This design was run with modified .lib files in place of the original ASAP7 PDK's. Gate delays, capacitances and power were changed (see the excerpt below), so these are not the results of the original ASAP7. The PDK's .lef, .gds and wire RC files are unchanged.

===== src/rtl/exec_sequencer.sv =====
// exec_sequencer: run/step/halt controller for the 16-bit MIPS core.
// Owns the program counter and the 2-bit microcode phase. Both advance only on
// qualified rate-divider ticks, so the whole core runs from a single clock.
module exec_sequencer #(
    parameter int unsigned     AW         = 10,
    parameter logic [AW-1:0]   RESET_ADDR = '0
) (
    input  logic          clk,
    input  logic          Clear,
    input  logic          tick,
    input  logic          run,
    input  logic          step,
    input  logic          back,
    input  logic          jflag,
    input  logic [AW-1:0] jaddr,
    input  logic          enloop,
    input  logic          halt_instr,
    input  logic          bp_en,
    input  logic [AW-1:0] bp_addr,
    output logic [AW-1:0] pc,
    output logic [1:0]    phase,
    output logic          phase_adv,
    output logic          instr_done,
    output logic [1:0]    state
);

    typedef enum logic [1:0] {
        ST_HALT  = 2'b00,
        ST_RUN   = 2'b01,
        ST_STEP  = 2'b10,
        ST_BREAK = 2'b11
    } state_t;

    state_t        r_state;
    logic [AW-1:0] r_pc;
    logic [1:0]    r_phase;
    logic          r_done;
    logic          r_skip_bp;   // set while stepping off a breakpoint

    state_t        w_state_nxt;
    logic [AW-1:0] w_pc_nxt;
    logic [1:0]    w_phase_nxt;
    logic          w_done_nxt;
    logic          w_skip_nxt;

    logic          w_adv;
    logic          w_end;
    logic [AW-1:0] w_pc_ret;
    logic          w_stop;
    logic          w_bp_hit;

    assign w_adv    = tick & ((r_state == ST_RUN) | (r_state == ST_STEP));
    assign w_end    = w_adv & (r_phase == 2'd3);
    assign w_bp_hit = bp_en & (w_pc_ret == bp_addr) & ~r_skip_bp;

    // PC target and halt decision for the instruction now retiring
    always_comb begin
        w_stop   = 1'b0;
        w_pc_ret = r_pc + AW'(1);
        if (halt_instr) begin
            w_stop   = 1'b1;
            w_pc_ret = r_pc;
        end else if (jflag) begin
            w_pc_ret = jaddr;
        end else if (&r_pc) begin
            if (enloop) begin
                w_pc_ret = '0;
            end else begin
                w_stop   = 1'b1;
                w_pc_ret = r_pc;
            end
        end
    end

    // Next-state, PC and phase selection
    always_comb begin
        w_state_nxt = r_state;
        w_pc_nxt    = r_pc;
        w_phase_nxt = r_phase;
        w_done_nxt  = 1'b0;
        w_skip_nxt  = r_skip_bp;
        unique case (r_state)
            ST_HALT: begin
                if (back) begin
                    if (r_pc != '0) begin
                        w_pc_nxt = r_pc - AW'(1);
                    end
                    w_phase_nxt = 2'd0;
                end else if (step) begin
                    w_state_nxt = ST_STEP;
                    w_skip_nxt  = 1'b0;
                end else if (run) begin
                    w_state_nxt = ST_RUN;
                end
            end
            ST_RUN, ST_STEP: begin
                if (w_adv) begin
                    w_phase_nxt = r_phase + 2'd1;
                end
                if (w_end) begin
                    w_done_nxt = 1'b1;
                    w_pc_nxt   = w_pc_ret;
                    w_skip_nxt = 1'b0;
                    if (w_stop) begin
                        w_state_nxt = ST_HALT;
                    end else if (w_bp_hit) begin
                        w_state_nxt = ST_BREAK;
                    end else if ((r_state == ST_STEP) || !run) begin
                        w_state_nxt = ST_HALT;
                    end
                end
            end
            ST_BREAK: begin
                if (step) begin
                    w_state_nxt = ST_STEP;
                    w_skip_nxt  = 1'b1;
                end else if (!run) begin
                    w_state_nxt = ST_HALT;
                end
            end
        endcase
    end

    // State, PC, phase and completion-pulse registers
    always_ff @(posedge clk) begin
        if (Clear) begin
            r_state   <= ST_HALT;
            r_pc      <= RESET_ADDR;
            r_phase   <= 2'd0;
            r_done    <= 1'b0;
            r_skip_bp <= 1'b0;
        end else begin
            r_state   <= w_state_nxt;
            r_pc      <= w_pc_nxt;
            r_phase   <= w_phase_nxt;
            r_done    <= w_done_nxt;
            r_skip_bp <= w_skip_nxt;
        end
    end

    assign pc         = r_pc;
    assign phase      = r_phase;
    assign phase_adv  = w_adv;
    assign instr_done = r_done;
    assign state      = r_state;

endmodule


===== config.mk =====
export PLATFORM = asap7
export DESIGN_NAME = exec_sequencer
export DESIGN_NICKNAME = d
export VERILOG_FILES = /design/src/rtl/exec_sequencer.sv
export SDC_FILE = /design/constraint.sdc
export NUM_CORES = 1
export LEC_CHECK = 0
export ABC_CLOCK_PERIOD_IN_PS = 590
export BUFFER_PORTS_ARGS = -buffer_cell BUFx4_ASAP7_75t_R
export CORE_ASPECT_RATIO = 1.75
export CORE_MARGIN = 1
export CORE_UTILIZATION = 23
export CORNER = TC
export CTS_BUF_LIST = BUFx16f_ASAP7_75t_R
export CTS_CLUSTER_SIZE = 30
export DETAILED_ROUTE_END_ITERATION = 6
export PLACE_DENSITY = 0.43
export SYNTH_ARGS = -nofsm -noshare
export SYNTH_HDL_FRONTEND = slang
export SYNTH_SLANG_ARGS = --single-unit
export TC_NLDM_LIB_FILES = /design/modified/asap7sc7p5t_AO_RVT_TT_nldm_211120.lib /design/modified/asap7sc7p5t_INVBUF_RVT_TT_nldm_220122.lib /design/modified/asap7sc7p5t_OA_RVT_TT_nldm_211120.lib /design/modified/asap7sc7p5t_SIMPLE_RVT_TT_nldm_211120.lib /design/modified/asap7sc7p5t_SEQ_RVT_TT_nldm_220123.lib

===== constraint.sdc =====
# times in ps, capacitances in fF
create_clock -name clk -period 590 [get_ports clk]
set_input_delay 118 -clock clk [delete_from_list [all_inputs] [get_ports clk]]
set_output_delay 118 -clock clk [all_outputs]
set_load 0.5 [all_outputs]

===== asap7_excerpts/config.mk =====
# Excerpt of asap7/config.mk
# The design's config.mk overrides what is set with ?=.
export DONT_USE_CELLS          = *x1p*_ASAP7* *xp*_ASAP7*
export DONT_USE_CELLS          += SDF* ICG*
export IO_PLACER_H             ?= M4
export IO_PLACER_V             ?= M5
export PLACE_DENSITY ?= 0.60
export MIN_ROUTING_LAYER       ?= M2
export MIN_CLK_ROUTING_LAYER   ?= M4
export MAX_ROUTING_LAYER       ?= M7

===== asap7_excerpts/tech.lef =====
# Excerpt of asap7/lef/asap7_tech_1x_201209.lef
LAYER M2
  TYPE ROUTING ;
  DIRECTION HORIZONTAL ;
  WIDTH 0.018 ;
  PITCH 0.045 0.036 ;
END M2
LAYER M3
  TYPE ROUTING ;
  DIRECTION VERTICAL ;
  PITCH 0.036 ;
  WIDTH 0.018 ;
END M3
LAYER M4
  TYPE ROUTING ;
  DIRECTION HORIZONTAL ;
  PITCH 0.048 ;
  WIDTH 0.024 ;
END M4
LAYER M5
  TYPE ROUTING ;
  DIRECTION VERTICAL ;
  PITCH 0.048 ;
  WIDTH 0.024 ;
END M5
LAYER M6
  TYPE ROUTING ;
  DIRECTION HORIZONTAL ;
  PITCH 0.064 ;
  WIDTH 0.032 ;
END M6
LAYER M7
  TYPE ROUTING ;
  DIRECTION VERTICAL ;
  PITCH 0.064 ;
  WIDTH 0.032 ;
  TYPE ROUTING ;
  DIRECTION VERTICAL ;
END M7
# Excerpt of asap7/lef/asap7sc7p5t_28_R_1x_220121a.lef
SITE asap7sc7p5t
  CLASS CORE ;
  SIZE 0.054 BY 0.270 ;
END asap7sc7p5t

===== asap7_excerpts/setRC.tcl =====
# Excerpt of asap7/setRC.tcl
# kohm/um and fF/um, for estimates until the routed wires are extracted.
set_layer_rc -layer M2 -resistance 4.62311E-02 -capacitance 1.84542E-01
set_layer_rc -layer M3 -resistance 3.63251E-02 -capacitance 1.53955E-01
set_layer_rc -layer M4 -resistance 2.03083E-02 -capacitance 1.89434E-01
set_layer_rc -layer M5 -resistance 1.93005E-02 -capacitance 1.71593E-01
set_layer_rc -layer M6 -resistance 1.18619E-02 -capacitance 1.76146E-01
set_layer_rc -layer M7 -resistance 1.25311E-02 -capacitance 1.47030E-01
set_wire_rc -signal -resistance 3.23151E-02 -capacitance 1.73323E-01
set_wire_rc -clock -resistance 5.13971E-02 -capacitance 1.44549E-01

===== asap7_excerpts/modified/cells.lib =====
/* modified .lib (not the original values) */
/* Excerpt of the modified library that the flow read. It holds, for a selection of cell families,
   the type with the most instances after synthesis (run 1). It also covers part of the worst setup
   path after layout (run 1). Delay tables are given for some arcs of that path, cut to the rows and
   columns near its slews and loads. Where several tables fit an arc's edges, the slowest sets its
   delay; tables that set no delay on this path are left out. The other tables are samples, cut to
   their first index points. All files have the units and conditions of the first. Other cells,
   attributes and tables are omitted. */
/* /design/modified/asap7sc7p5t_AO_RVT_TT_nldm_211120.lib (modified) */
library (asap7sc7p5t_AO_RVT_TT_nldm_211120) {
  delay_model : table_lookup;
  capacitive_load_unit (1,ff);
  leakage_power_unit : "1pW";
  time_unit : "1ps";
  voltage_unit : "1V";
  nom_voltage : 0.7;
  lu_table_template (delay_template_7x7_x1) {
    variable_1 : input_net_transition;
    variable_2 : total_output_net_capacitance;
  }
  power_lut_template (power_template_7x7_x1) {
    variable_1 : input_transition_time;
    variable_2 : total_output_net_capacitance;
  }
  cell (AO21x1_ASAP7_75t_R) {
    area : 0.08748;
    leakage_power () {
      value : 94.6397;
    }
    pin (Y) {
      direction : output;
      function : "(A1 * A2) + (B)";
      max_capacitance : 46.08;
      internal_power () {
        related_pin : "B";
        when : "(!A1 * !A2)";
        rise_power (power_template_7x7_x1) {
          index_1 ("5, 10");
          index_2 ("0.72, 1.44");
          values ( \
            "0.111179, 0.115639", \
            "0.106603, 0.110811" \
          );
        }
      }
    }
    pin (A1) {
      direction : input;
      capacitance : 0.656109;
    }
    pin (A2) {
      direction : input;
      capacitance : 0.672624;
    }
    pin (B) {
      direction : input;
      capacitance : 0.67347;
    }
  }
  cell (AO32x1_ASAP7_75t_R) {
    area : 0.11664;
    pin (Y) {
      direction : output;
      function : "(A1 * A2 * A3) + (B1 * B2)";
      max_capacitance : 46.08;
      timing () {
        related_pin : "A1";
        timing_sense : positive_unate;
        timing_type : combinational;
        when : "(A2 * A3 * B1 * !B2)";
        cell_fall (delay_template_7x7_x1) {
          index_1 ("10, 20");
          index_2 ("0.72, 1.44");
          values ( \
            "14.8041, 16.5886", \
            "16.0905, 17.8825" \
          );
        }
      }
    }
    pin (A1) {
      direction : input;
      capacitance : 0.592831;
    }
    pin (A2) {
      direction : input;
      capacitance : 0.491909;
    }
    pin (A3) {
      direction : input;
      capacitance : 0.549086;
    }
    pin (B1) {
      direction : input;
      capacitance : 0.5228;
    }
    pin (B2) {
      direction : input;
      capacitance : 0.473337;
    }
  }
}
/* /design/modified/asap7sc7p5t_INVBUF_RVT_TT_nldm_220122.lib (modified) */
library (asap7sc7p5t_INVBUF_RVT_TT_nldm_211120) {
  lu_table_template (delay_template_7x7_x1) {
    variable_1 : input_net_transition;
    variable_2 : total_output_net_capacitance;
  }
  cell (BUFx2_ASAP7_75t_R) {
    area : 0.0729;
    leakage_power () {
      value : 65.4845;
    }
    pin (Y) {
      direction : output;
      function : "A";
      max_capacitance : 92.16;
      timing () {
        related_pin : "A";
        timing_sense : positive_unate;
        timing_type : combinational;
        cell_rise (delay_template_7x7_x1) {
          index_1 ("5, 10");
          index_2 ("1.44, 2.88, 5.76");
          values ( \
            "16.1108, 19.265, 24.949", \
            "17.8019, 20.8899, 26.678" \
          );
        }
      }
    }
    pin (A) {
      direction : input;
      capacitance : 0.528936;
    }
  }
  cell (INVx1_ASAP7_75t_R) {
    area : 0.04374;
    leakage_power () {
      value : 28.1373;
    }
    pin (Y) {
      direction : output;
      function : "!A";
      max_capacitance : 46.08;
      timing () {
        related_pin : "A";
        timing_sense : negative_unate;
        timing_type : combinational;
        cell_rise (delay_template_7x7_x1) {
          index_1 ("5, 10");
          index_2 ("0.72, 1.44");
          values ( \
            "3.52265, 5.01904", \
            "4.43667, 5.92411" \
          );
        }
      }
    }
    pin (A) {
      direction : input;
      capacitance : 0.576533;
    }
  }
}
/* /design/modified/asap7sc7p5t_OA_RVT_TT_nldm_211120.lib (modified) */
library (asap7sc7p5t_OA_RVT_TT_nldm_211120) {
  lu_table_template (delay_template_7x7_x1) {
    variable_1 : input_net_transition;
    variable_2 : total_output_net_capacitance;
  }
  power_lut_template (power_template_7x7_x1) {
    variable_1 : input_transition_time;
    variable_2 : total_output_net_capacitance;
  }
  cell (OA211x2_ASAP7_75t_R) {
    area : 0.11664;
    pin (Y) {
      direction : output;
      function : "(A1 * B * C) + (A2 * B * C)";
      max_capacitance : 92.16;
      timing () {
        related_pin : "A2";
        timing_sense : positive_unate;
        timing_type : combinational;
        cell_fall (delay_template_7x7_x1) {
          index_1 ("5, 10, 20");
          index_2 ("1.44, 2.88, 5.76");
          values ( \
            "20.8281, 23.4486, 27.6448", \
            "21.7054, 24.3181, 28.5059", \
            "23.6237, 26.2335, 30.4266" \
          );
        }
      }
      timing () {
        related_pin : "B";
        timing_sense : positive_unate;
        timing_type : combinational;
        when : "(A1 * A2 * C)";
        cell_fall (delay_template_7x7_x1) {
          index_1 ("20, 40, 80");
          index_2 ("1.44, 2.88");
          values ( \
            "26.4896, 29.1449", \
            "31.5003, 34.1205", \
            "40.694, 43.3869" \
          );
        }
      }
    }
    pin (A1) {
      direction : input;
      capacitance : 0.419759;
    }
    pin (A2) {
      direction : input;
      capacitance : 0.444541;
    }
    pin (B) {
      direction : input;
      capacitance : 0.338678;
    }
    pin (C) {
      direction : input;
      capacitance : 0.34783;
    }
  }
  cell (OA21x2_ASAP7_75t_R) {
    area : 0.10206;
    leakage_power () {
      value : 112.028;
    }
    pin (Y) {
      direction : output;
      function : "(A1 * B) + (A2 * B)";
      max_capacitance : 92.16;
      internal_power () {
        related_pin : "B";
        when : "(!A1 * A2)";
        rise_power (power_template_7x7_x1) {
          index_1 ("5, 10");
          index_2 ("1.44, 2.88");
          values ( \
            "0.252299, 0.264491", \
            "0.24692, 0.258745" \
          );
        }
      }
    }
    pin (A1) {
      direction : input;
      capacitance : 0.477028;
    }
    pin (A2) {
      direction : input;
      capacitance : 0.503006;
    }
    pin (B) {
      direction : input;
      capacitance : 0.492482;
    }
  }
}
/* /design/modified/asap7sc7p5t_SIMPLE_RVT_TT_nldm_211120.lib (modified) */
library (asap7sc7p5t_SIMPLE_RVT_TT_nldm_211120) {
  lu_table_template (delay_template_7x7_x1) {
    variable_1 : input_net_transition;
    variable_2 : total_output_net_capacitance;
  }
  cell (AND2x2_ASAP7_75t_R) {
    area : 0.08748;
    leakage_power () {
      value : 62.9101;
    }
    pin (Y) {
      direction : output;
      function : "(A * B)";
      max_capacitance : 92.16;
    }
    pin (A) {
      direction : input;
      capacitance : 0.618657;
    }
    pin (B) {
      direction : input;
      capacitance : 0.673692;
    }
  }
  cell (AND5x1_ASAP7_75t_R) {
    area : 0.11664;
    pin (Y) {
      direction : output;
      function : "(A * B * C * D * E)";
      max_capacitance : 368.64;
      timing () {
        related_pin : "E";
        timing_sense : positive_unate;
        timing_type : combinational;
        cell_fall (delay_template_7x7_x1) {
          index_1 ("5, 10, 20");
          index_2 ("5.76, 11.52");
          values ( \
            "22.593, 33.3684", \
            "23.5819, 34.3671", \
            "25.7205, 36.5065" \
          );
        }
      }
    }
    pin (A) {
      direction : input;
      capacitance : 0.659781;
    }
    pin (B) {
      direction : input;
      capacitance : 0.598607;
    }
    pin (C) {
      direction : input;
      capacitance : 0.59742;
    }
    pin (D) {
      direction : input;
      capacitance : 0.599261;
    }
    pin (E) {
      direction : input;
      capacitance : 0.646431;
    }
  }
  cell (NAND2x1_ASAP7_75t_R) {
    area : 0.08748;
    leakage_power () {
      value : 71.1637;
    }
    pin (Y) {
      direction : output;
      function : "(!A) + (!B)";
      max_capacitance : 46.08;
      timing () {
        related_pin : "A";
        timing_sense : negative_unate;
        timing_type : combinational;
        cell_rise (delay_template_7x7_x1) {
          index_1 ("5, 10");
          index_2 ("0.72, 1.44");
          values ( \
            "6.12249, 7.87137", \
            "7.13457, 8.94086" \
          );
        }
      }
    }
    pin (A) {
      direction : input;
      capacitance : 1.17832;
    }
    pin (B) {
      direction : input;
      capacitance : 1.17849;
    }
  }
  cell (NOR2x1_ASAP7_75t_R) {
    area : 0.08748;
    leakage_power () {
      value : 59.9058;
    }
    pin (Y) {
      direction : output;
      function : "(!A * !B)";
      max_capacitance : 46.08;
      timing () {
        related_pin : "A";
        timing_sense : negative_unate;
        timing_type : combinational;
        cell_rise (delay_template_7x7_x1) {
          index_1 ("5, 10, 20");
          index_2 ("0.72, 1.44, 2.88");
          values ( \
            "8.35653, 10.8827, 15.8593", \
            "9.71036, 12.2565, 17.2589", \
            "11.8598, 14.693, 19.7223" \
          );
        }
      }
    }
    pin (A) {
      direction : input;
      capacitance : 1.11151;
    }
    pin (B) {
      direction : input;
      capacitance : 1.12907;
    }
  }
  cell (OR3x1_ASAP7_75t_R) {
    area : 0.08748;
    leakage_power () {
      value : 43.4661;
    }
    pin (Y) {
      direction : output;
      function : "(A) + (B) + (C)";
      max_capacitance : 46.08;
    }
    pin (A) {
      direction : input;
      capacitance : 0.508698;
    }
    pin (B) {
      direction : input;
      capacitance : 0.475633;
    }
    pin (C) {
      direction : input;
      capacitance : 0.475879;
    }
  }
  cell (OR4x1_ASAP7_75t_R) {
    area : 0.10206;
    pin (Y) {
      direction : output;
      function : "(A) + (B) + (C) + (D)";
      max_capacitance : 46.08;
      timing () {
        related_pin : "C";
        timing_sense : positive_unate;
        timing_type : combinational;
        cell_fall (delay_template_7x7_x1) {
          index_1 ("20, 40, 80");
          index_2 ("2.88, 5.76, 11.52, 23.04");
          values ( \
            "34.8029, 42.5346, 56.3277, 82.7344", \
            "37.4871, 45.2033, 59.0206, 85.3993", \
            "41.9961, 49.8949, 63.7828, 90.1929" \
          );
        }
      }
    }
    pin (A) {
      direction : input;
      capacitance : 0.51271;
    }
    pin (B) {
      direction : input;
      capacitance : 0.474595;
    }
    pin (C) {
      direction : input;
      capacitance : 0.471088;
    }
    pin (D) {
      direction : input;
      capacitance : 0.48782;
    }
  }
  cell (XNOR2x2_ASAP7_75t_R) {
    area : 0.16038;
    leakage_power () {
      value : 160.845;
    }
    pin (Y) {
      direction : output;
      function : "(A * B) + (!A * !B)";
      max_capacitance : 92.16;
      timing () {
        related_pin : "A";
        timing_sense : positive_unate;
        timing_type : combinational;
        when : "B";
        cell_rise (delay_template_7x7_x1) {
          index_1 ("5, 10");
          index_2 ("1.44, 2.88, 5.76");
          values ( \
            "14.9705, 17.4971, 21.8358", \
            "15.7599, 18.286, 22.6257" \
          );
        }
      }
    }
    pin (A) {
      direction : input;
      capacitance : 1.04074;
    }
    pin (B) {
      direction : input;
      capacitance : 1.00617;
    }
  }
}
/* /design/modified/asap7sc7p5t_SEQ_RVT_TT_nldm_220123.lib (modified) */
library (asap7sc7p5t_SEQ_RVT_TT_nldm_220123) {
  lu_table_template (delay_template_7x7) {
    variable_1 : input_net_transition;
    variable_2 : total_output_net_capacitance;
  }
  power_lut_template (passive_power_template_7x1) {
    variable_1 : input_transition_time;
  }
  cell (DFFHQNx1_ASAP7_75t_R) {
    area : 0.2916;
    leakage_power () {
      value : 121.761;
    }
    pin (QN) {
      direction : output;
      function : "IQN";
      max_capacitance : 46.08;
      timing () {
        related_pin : "CLK";
        timing_sense : non_unate;
        timing_type : rising_edge;
        cell_fall (delay_template_7x7) {
          index_1 ("5, 10");
          index_2 ("2.88, 5.76, 11.52, 23.04");
          values ( \
            "42.4403, 51.3873, 66.242, 93.7116", \
            "43.6918, 52.6391, 67.4901, 94.9723" \
          );
        }
      }
    }
    pin (CLK) {
      direction : input;
      capacitance : 0.50322;
      internal_power () {
        when : "(!D * !QN)";
        fall_power (passive_power_template_7x1) {
          index_1 ("5, 10");
          values ( \
            "0.77468, 0.770047" \
          );
        }
      }
    }
    pin (D) {
      direction : input;
      capacitance : 0.592351;
    }
    ff (IQN,IQNN) {
      clocked_on : "CLK";
      next_state : "!D";
    }
  }
}

(results with the modified .lib)
# The excerpt's cells in the synthesized netlist (run 1)
# lib_cell count area_um2
set synth_cell_usage {}
lappend synth_cell_usage {INVx1 28 1.225}
lappend synth_cell_usage {OA21x2 19 1.939}
lappend synth_cell_usage {AO21x1 18 1.575}
lappend synth_cell_usage {DFFHQNx1 16 4.666}
lappend synth_cell_usage {BUFx2 16 1.166}
lappend synth_cell_usage {OA211x2 14 1.633}
lappend synth_cell_usage {AND2x2 14 1.225}
lappend synth_cell_usage {NAND2x1 13 1.137}
lappend synth_cell_usage {NOR2x1 11 0.962}
lappend synth_cell_usage {OR3x1 11 0.962}
lappend synth_cell_usage {XNOR2x2 6 0.962}
lappend synth_cell_usage {OR4x1 5 0.510}
lappend synth_cell_usage {AND5x1 4 0.467}
lappend synth_cell_usage {AO32x1 3 0.350}
lappend synth_cell_usage {{other types (24)} 64 8.223}
lappend synth_cell_usage {{all cells} 242 27.002}

# Slew, load and delay along the final worst setup path (run 1)
# With extracted wires. A load is pins plus wire; the timer also models wire resistance, so a delay can differ from the table's value at that load.
dict set report layout_path_start {
  path_kind {register to register}
  launch_clock_arrival_ps 33.1
}
# lib_cell arc edges wire_delay_in_ps input_slew_ps load_cap_fF arc_delay_ps
set layout_arcs {}
lappend layout_arcs {DFFHQNx1 {CLK -> QN} {rise -> fall} 0.0 9.1 7.93 56.9}
lappend layout_arcs {OR5x1 {E -> Y} {fall -> fall} 2.0 51.9 10.53 64.0}
lappend layout_arcs {OR4x1 {C -> Y} {fall -> fall} 1.8 62.9 7.81 52.0}
lappend layout_arcs {OA211x2 {B -> Y} {fall -> fall} 1.5 46.3 1.13 32.4}
lappend layout_arcs {OA211x2 {A2 -> Y} {fall -> fall} 0.1 9.7 1.03 20.9}
lappend layout_arcs {OA211x2 {A2 -> Y} {fall -> fall} 0.2 9.2 1.01 20.8}
lappend layout_arcs {AND5x1 {E -> Y} {fall -> fall} 0.1 9.1 3.40 18.9}
lappend layout_arcs {AO32x1 {A1 -> Y} {fall -> fall} 0.3 16.0 0.56 15.2}
lappend layout_arcs {OA211x2 {A2 -> Y} {fall -> fall} 0.0 5.6 0.77 19.7}
dict set report layout_path_end {
  t_arrival_ps 340.0
  t_required_ps 620.8
  path_slack_ps 280.9
}

(results with the modified .lib)
==> results of run 1 <==
## registers in the layout, indices dropped and copies added, names as in the netlist
| register | count |
|---|---|
| r_skip_bp | 1 |
| instr_done | 1 |
| pc | 10 |
| state | 2 |
| phase | 2 |
## cells by family after synthesis
| family | count (synthesis) |
|---|---|
| compound gates | 81 |
| simple gates | 85 |
| flops | 16 |
| xor+xnor | 11 |
| buf+inv | 49 |
## how the worst max path moves through the flow
stage                from        end  cells after the start
3_3_place_gp   halt_instr   state[1]                      9
5_1_grt             pc[0]   state[0]                      8
3_5_place_dp   halt_instr   state[1]                      9
2_1_floorplan       jflag   state[1]                     10
6_report            pc[0]   state[1]                      8
4_1_cts          state[0]  phase_adv                      3
## per-stage QoR
| step | utilization | std cells | setup slack [ps] |
|---|---|---|---|
| final | 0.296 | 374 | 281 |
| after floorplan | - | 242 | 254 |
| after global routing | 0.296 | 374 | 273 |
| after CTS | 0.296 | 374 | 280 |
| after detailed placement | 0.287 | 370 | 255 |
| after global placement | 0.287 | 370 | 257 |
## Yosys cell counts, types with 5 or more instances
cell type and instances:
AND3x1 13, NAND2x1 13, AND2x2 14, INVx1 28
OR4x1 5, DFFHQNx1 16, XNOR2x2 6, NOR2x1 11
OAI21x1 8, OA21x2 19, XOR2x2 5, BUFx2 16
AO21x1 18, OA211x2 14, OR3x1 11
## worst max-delay path: cells and delay by family, from the launching register on
| family | cells | cell delay, ps |
|---|---|---|
| and+or+nand+nor | 3 | 135 |
| DFF | 1 | 57 |
| AOI/OAI and AO/OA | 5 | 109 |
## where the power goes
| part | internal [mW] | leakage, nW | switching [mW] | total (mW) |
|---|---|---|---|---|
| registers | 0.0728 | 1.88 | 0.0297 | 0.102 |
| clock network | 0.0575 | 0.765 | 0.0145 | 0.0720 |
| logic | 0.203 | 13.3 | 0.129 | 0.332 |
## routing by layer
layer,routed length (um),global-route usage
M2,253,0.106
M3,437,0.135
M4,53,0.0156
M5,25,0.0140
M6,0,0
M7,0,0
## area by class of cell
type	count	area, um^2	share of cell area
multi-input combinational	177	19.3	0.570
sequential	16	4.67	0.138
timing repair buffer	45	4.59	0.136
tap	104	3.03	0.0896
inverter	28	1.22	0.0362
clock buffer	3	0.962	0.0284
clock inverter	1	0.0583	0.00172
==> flow_summary.ini, run 1 <==
[run_status]
status = finished clean

[timing]
drv_slew = 0
period_share = 0.524
rsz0062_at_grt = no
slew_headroom = 0.725
clock_skew_ps = 1.45
fin_setup_tns_ps = 0
timing.fmax_mhz = 3240
hold_ws_ps = 52.2
finalSetupViolCount = 0
tightestPinTransition_ps = 87.9
fin_crit_ps = 309
hold_violations = 0

[worst_setup_path]
r2r_slack_ps = 281
startpoint_type = flip-flop
reg2reg_depth = 8
cp.arrival_ps = 340
path_common_cell = OA211x2
timing.rr.start = pc[0]
required_ps = 621
endpoint_kind = flip-flop
timing_worst_setup_path_type = reg -> reg
cpMaxStageDelayCell = OR5x1
slowest_delay_ps = 64
worst-path-max-fanout = 12
r2r_end = state[1]
worstPathCellList = OR5x1, OR4x1, OA211x2, OA211x2, OA211x2, AND5x1, AO32x1, OA211x2

[detailed_routing]
first_pass_iters = 2
drtIter0Drc = 43
drc = 0
vias = 2322
totalWireLength_um = 770
detail_route.wl_per_cell_um = 2.06
postRouteAntennaNets = 0
avgViaCountPerCell = 6.21

[synthesis]
synth_comb_area_leader = compound AO/OA/AOI/OAI gates
synth-xor-area-share = 0.0653
yosys_most_used_dff = DFFHQNx1
syn_inst = 242
synth_compound_area_frac = 0.353
synth-simple-area-share = 0.297
synth_top_area_frac = 0.173
yosys_warnings = 1
synthAdderAreaFrac = 0
synth.distinct_cells = 38
synth_area_leaders = DFFHQNx1 17%, OA21x2 7.2%, OA211x2 6.0%
synth_seq_cells = 16
syn_nets = 272
syn_area_per_cell_um2 = 0.112
ys_seq_area_frac = 0.173
async_flop_share = 0
synth_area_leader_cell = DFFHQNx1
synth.cell_area_um2 = 27.0

[clock_tree]
clk_pin_slew_ps = 9
root_buffer = BUFx16f
holdBufCountCts = 0
cts_sinks = 16
htree_num_levels = 1
cts_resized = 0
post-cts-setup-buffers = 0
numCtsBuffers = 3
cts_tree = built
clk_latency_ps = 34
clk_path_buf_depth = 2

[final_layout]
layout_commonest_cell = BUFx4
syn2layout_area_growth_pct = 25.3
fill_cells = 579
diodes = 0
final_nets = 301
final_cell_mix = 45 x BUFx4, 28 x INVx1, 19 x OA21x2
stdcell_area_um2 = 33.8
final_layout_size_suffix_gt1_frac = 0.433

[place]
place.gp.congestion = 0.553
port_buffers = 45
place_area_um2 = 32.8
dp_hpwl_um = 619

[global_routing]
grt.total_usage = 0.0570
grt_max_degree = 21
overflow = 0
grt_pass1_wl_mm = 1.15
grt_pass1_vias = 2206

[min_path]
holdPathEnd = phase[0]
holdPathStages = 2
hold_start = phase[0]
hp-class = reg -> reg

[floorplan]
die_x_um = 10.2
core_area_um2 = 114
dieArea_um2 = 166
start_util = 0.236
die_h_um = 16.3
io_pins = 46
rows = 52

[pwr]
p_total_mw = 0.506
leakage_nw = 16.0
powerDensity_nw_per_um2 = 15000
peakVddDrop_mv = 4.38

[flow_run]
cap_violations = 0
(Power assumes the default switching activity.)
==> run 2: changes to the inputs <==
--- a/config.mk
+++ b/config.mk
@@ -5,7 +5,7 @@
 export SDC_FILE = /design/constraint.sdc
 export NUM_CORES = 1
 export LEC_CHECK = 0
-export ABC_CLOCK_PERIOD_IN_PS = 590
+export ABC_CLOCK_PERIOD_IN_PS = 320
 export BUFFER_PORTS_ARGS = -buffer_cell BUFx4_ASAP7_75t_R
 export CORE_ASPECT_RATIO = 1.75
 export CORE_MARGIN = 1
==> constraint.sdc (replaced) <==
# times in ps, capacitances in fF
create_clock -name clk -period 320 [get_ports clk]
set_input_delay 64 -clock clk [delete_from_list [all_inputs] [get_ports clk]]
set_output_delay 64 -clock clk [all_outputs]
set_load 0.5 [all_outputs]
(results with the modified .lib)
==> run 2 against run 1 <==
  * Via count rose by 2.5%
  * Die area unchanged
  * Power up 89%
  * Hold slack worse by 4.2 ps
  * Maximum frequency grew 12%
  * Register-to-register slack got worse by 240 ps
  * Clock-buffer cell count did not move
  * Largest cell class unchanged
==> flow_summary.ini, run 2 (synthesized netlist as in run 1, its figures left out) <==
[final_layout]
diodes = 0
final_nets = 309
final_cell_mix = 45 x BUFx4, 28 x INVx1, 19 x OA21x2
fill_cells = 574
layout.cells.non_filler = 382
multi_input_area_um2 = 19.3
layout_commonest_cell = BUFx4
seq_area_um2 = 4.67
final_layout_size_suffix_gt1_frac = 0.450
syn2layout_area_growth_pct = 27.9
largest_register_ffs = 10

[worst_setup_path]
endpoint_kind = flip-flop
slowest_delay_ps = 50
required_ps = 351
cp_top_family = simple AND/OR/NAND/NOR gates
worst-path-max-fanout = 9
path_common_cell = OA211x2
worstPathCellList = OR5x1, OR4x1, OA211x2, OA211x2, OA211x2, AND5x1, AO33x2, OA21x2
cp.arrival_ps = 307
timing_worst_setup_path_type = reg -> reg
cpMaxStageDelayCell = DFFHQNx1
startpoint_type = flip-flop
crit_buf_inv = 0

[timing]
drv_slew = 0
finalSetupViolCount = 0
fin_crit_ps = 275
clock_skew_ps = 1.27
hold_violations = 0
tightestPinTransition_ps = 88.1
period_share = 0.860
slew_headroom = 0.725
rsz0062_at_grt = no
timing.fmax_mhz = 3630
fin_setup_tns_ps = 0

[detailed_routing]
wl_m4_um = 41
drc = 0
vias = 2381
totalWireLength_um = 790
wl_m2_um = 278
avgViaCountPerCell = 6.23
drtIter0Drc = 19
detail_route.wl_per_cell_um = 2.07
routed.top_layer = M5
wl_m3_um = 446
postRouteAntennaNets = 0
first_pass_iters = 3

[min_path]
hp-class = in -> reg

[pwr]
peakVddDrop_mv = 6.38
p_total_mw = 0.959
powerDensity_nw_per_um2 = 27800
leakage_nw = 16.7

[run_status]
status = finished clean

[clock_tree]
root_buffer = BUFx16f
post-cts-setup-buffers = 0
htree_num_levels = 1
holdBufCountCts = 0
clk_latency_ps = 34
cts_resized = 0
clk_pin_slew_ps = 9
cts_sinks = 16
cts_tree = built
clk_path_buf_depth = 2
numCtsBuffers = 3

[flow_run]
cap_violations = 0

[place]
port_buffers = 45
place.gp.congestion = 0.550
dp_hpwl_um = 638
placed_cells = 378

[floorplan]
core_area_um2 = 114
start_util = 0.236
rows = 52
io_pins = 46
die_h_um = 16.3
dieArea_um2 = 166
die_x_um = 10.2

[global_routing]
grt_max_degree = 21
grt_pass1_wl_mm = 1.20
grt.total_usage = 0.0593
overflow = 0
grt_pass1_vias = 2281
[run 2: changes by cell type in the layout (fill, tap and decap cells not counted), sizes merged]
cell / previous run / this run
BUF: 48 / 56
[run 2: layout make-up]
cell class,instances,area share
Clock inverter,1,0.00169
Clock buffer,3,0.0279
Tap cell,104,0.0878
Multi-Input combinational cell,177,0.559
Inverter,28,0.0355
Timing Repair Buffer,53,0.153
Sequential cell,16,0.135
[run 2: per-stage QoR]
step                 util  area [um^2]  hold WS [ps]  setup WS, ps
floorplan               -         27.0          50.8          38.0
global placement    0.293         33.5          51.8          41.1
detailed placement  0.293         33.5          51.7          39.0
CTS                 0.302         34.5          47.5          46.5
global route        0.302         34.5          48.1          39.9
finish              0.302         34.5          48.0          44.8
[run 2: metal layers]
layer / up-vias / track usage
M2: 1314 / 0.116
M1: 942 / -
M5: 0 / 0.0150
M7: - / 0
M4: 23 / 0.0103
M6: 0 / 0
M3: 102 / 0.141
[run 2: report_power, final]
part	internal (mW)	switching [mW]	leakage [nW]
clock	0.106	0.0272	0.765
sequential	0.134	0.0293	1.88
combinational	0.394	0.268	14.0
total	0.634	0.325	16.7
[run 2: worst reg2reg max path, delay by kind of cell, from the launching register on]
family | cells | stage delay, ps
and+or+nand+nor | 3 | 111
AOI/OAI and AO/OA | 5 | 112
DFF | 1 | 50
[run 2: final timing paths]
path / slack, ps / from / to / depth (start not counted)
worst min register to register: 52 / phase[0] / phase[0] / 2
worst min-delay path: 48 / Clear / pc[7] / 2
worst max register to register: 45 / pc[4] / state[0] / 8
worst max-delay path: 45 / pc[4] / state[0] / 8
==> run 3: changes to the inputs <==
--- a/config.mk
+++ b/config.mk
@@ -11,7 +11,7 @@
 export CORE_MARGIN = 1
 export CORE_UTILIZATION = 23
 export CORNER = TC
-export CTS_BUF_LIST = BUFx16f_ASAP7_75t_R
+export CTS_BUF_LIST = BUFx8_ASAP7_75t_R
 export CTS_CLUSTER_SIZE = 30
 export DETAILED_ROUTE_END_ITERATION = 6
 export PLACE_DENSITY = 0.43
(results with the modified .lib)
==> run 3 against run 2 <==
  * Critical path depth unchanged
  * Critical path type unchanged
  * Utilization decreased by 0.38 points
  * Flip-flop and latch count is the same
  * Critical endpoint unchanged
  * Worst setup slack worse by 0.10 ps
  * Cell area down 1.3%
==> flow_summary.ini, run 3 (synthesized netlist as in run 1, its figures left out) <==
[pwr]
leakage_nw = 16.3
powerDensity_nw_per_um2 = 26400
peakVddDrop_mv = 5.70

[run_status]
status = finished clean

[final_layout]
diodes = 0
largest_register_ffs = 10
final_layout_size_suffix_gt1_frac = 0.450
final_util = 0.298
fill_cells = 575
layout_commonest_cell = BUFx4
seq_area_um2 = 4.67
syn2layout_area_growth_pct = 26.3
final_cell_mix = 45 x BUFx4, 28 x INVx1, 19 x OA21x2
final_nets = 309
multi_input_area_um2 = 19.3

[clock_tree]
root_buffer = BUFx8
cts_sinks = 16
cts_resized = 0
clk_latency_ps = 42
holdBufCountCts = 0
clk_path_buf_depth = 2
cts_tree = built
htree_num_levels = 1
numCtsBuffers = 3
clk_pin_slew_ps = 14
post-cts-setup-buffers = 0

[global_routing]
grt_pass1_vias = 2281
grt.total_usage = 0.0593
grt_max_degree = 21
grt_pass1_wl_mm = 1.20
overflow = 0

[timing]
finalWorstSetupSlack_ps = 44.7
fin_setup_tns_ps = 0
rsz0062_at_grt = no
finalSetupViolCount = 0
hold_violations = 0
tightestPinTransition_ps = 88.7
fin_crit_ps = 275
drv_slew = 0
timing.fmax_mhz = 3630
period_share = 0.860
slew_headroom = 0.723
clock_skew_ps = 1.57

[place]
dp_hpwl_um = 638
dp_worst_setup_slack_ps = 39.0
port_buffers = 45
place.gp.congestion = 0.550

[detailed_routing]
first_pass_iters = 3
avgViaCountPerCell = 6.24
detail_route.wl_per_cell_um = 2.07
postRouteAntennaNets = 0
drc = 0
totalWireLength_um = 791
vias = 2382
drtIter0Drc = 19

[floorplan]
dieArea_um2 = 166
rows = 52
die_h_um = 16.3
io_pins = 46
start_util = 0.236
die_x_um = 10.2
core_area_um2 = 114

[worst_setup_path]
worst-path-max-fanout = 9
endpoint_kind = flip-flop
timing_worst_setup_path_type = reg -> reg
required_ps = 360
cp.arrival_ps = 315
startpoint_type = flip-flop

[min_path]
hp-class = in -> reg

[flow_run]
cap_violations = 0
run 3: report_power, final:
group,leakage [nW],switching (mW),total [mW],internal [mW]
clock network,0.372,0.0224,0.0750,0.0526
logic,14.0,0.269,0.663,0.394
registers,1.88,0.0293,0.162,0.133
run 3: routing by layer:
metal / wire length [um] / track usage / vias up
M7: 0 / 0 / -
M6: 0 / 0 / 0
M4: 40 / 0.0103 / 23
M3: 449 / 0.141 / 100
M2: 277 / 0.116 / 1317
M5: 23 / 0.0150 / 0
M1: - / - / 942
run 3: layout make-up:
cell class | instances | share of cell area
inverter | 28 | 0.0359
clock buffer | 3 | 0.0154
clock inverter | 1 | 0.00171
tap | 104 | 0.0889
sequential | 16 | 0.137
multi-input combinational | 177 | 0.566
timing repair buffer | 53 | 0.155
run 3: path summary, 6_finish.rpt:
| kind | start | end | slack, ps | depth (start not counted) |
|---|---|---|---|---|
| setup / recovery | pc[4] | state[0] | 45 | 8 |
| hold reg to reg | phase[0] | phase[0] | 52 | 2 |
| hold / removal | Clear | pc[7] | 39 | 2 |
| setup reg to reg | pc[4] | state[0] | 45 | 8 |
run 3: metrics by stage:
step	instance area [um^2]	total power [mW]	instances	hold slack (ps)
floorplan	27.0	0.731	242	50.8
global placement	33.5	0.832	378	51.8
detailed placement	33.5	0.830	378	51.7
CTS	34.1	0.905	382	39.1
global route	34.1	0.931	382	38.9
finish	34.1	0.901	382	39.1
run 3: critical path: stages (launching register included):
cell and delay [ps]:
DFFHQNx1 51, OR5x1 44, OR4x1 47, OA211x2 32, OA211x2 21, OA211x2 20
AND5x1 19, AO33x2 20, OA21x2 15
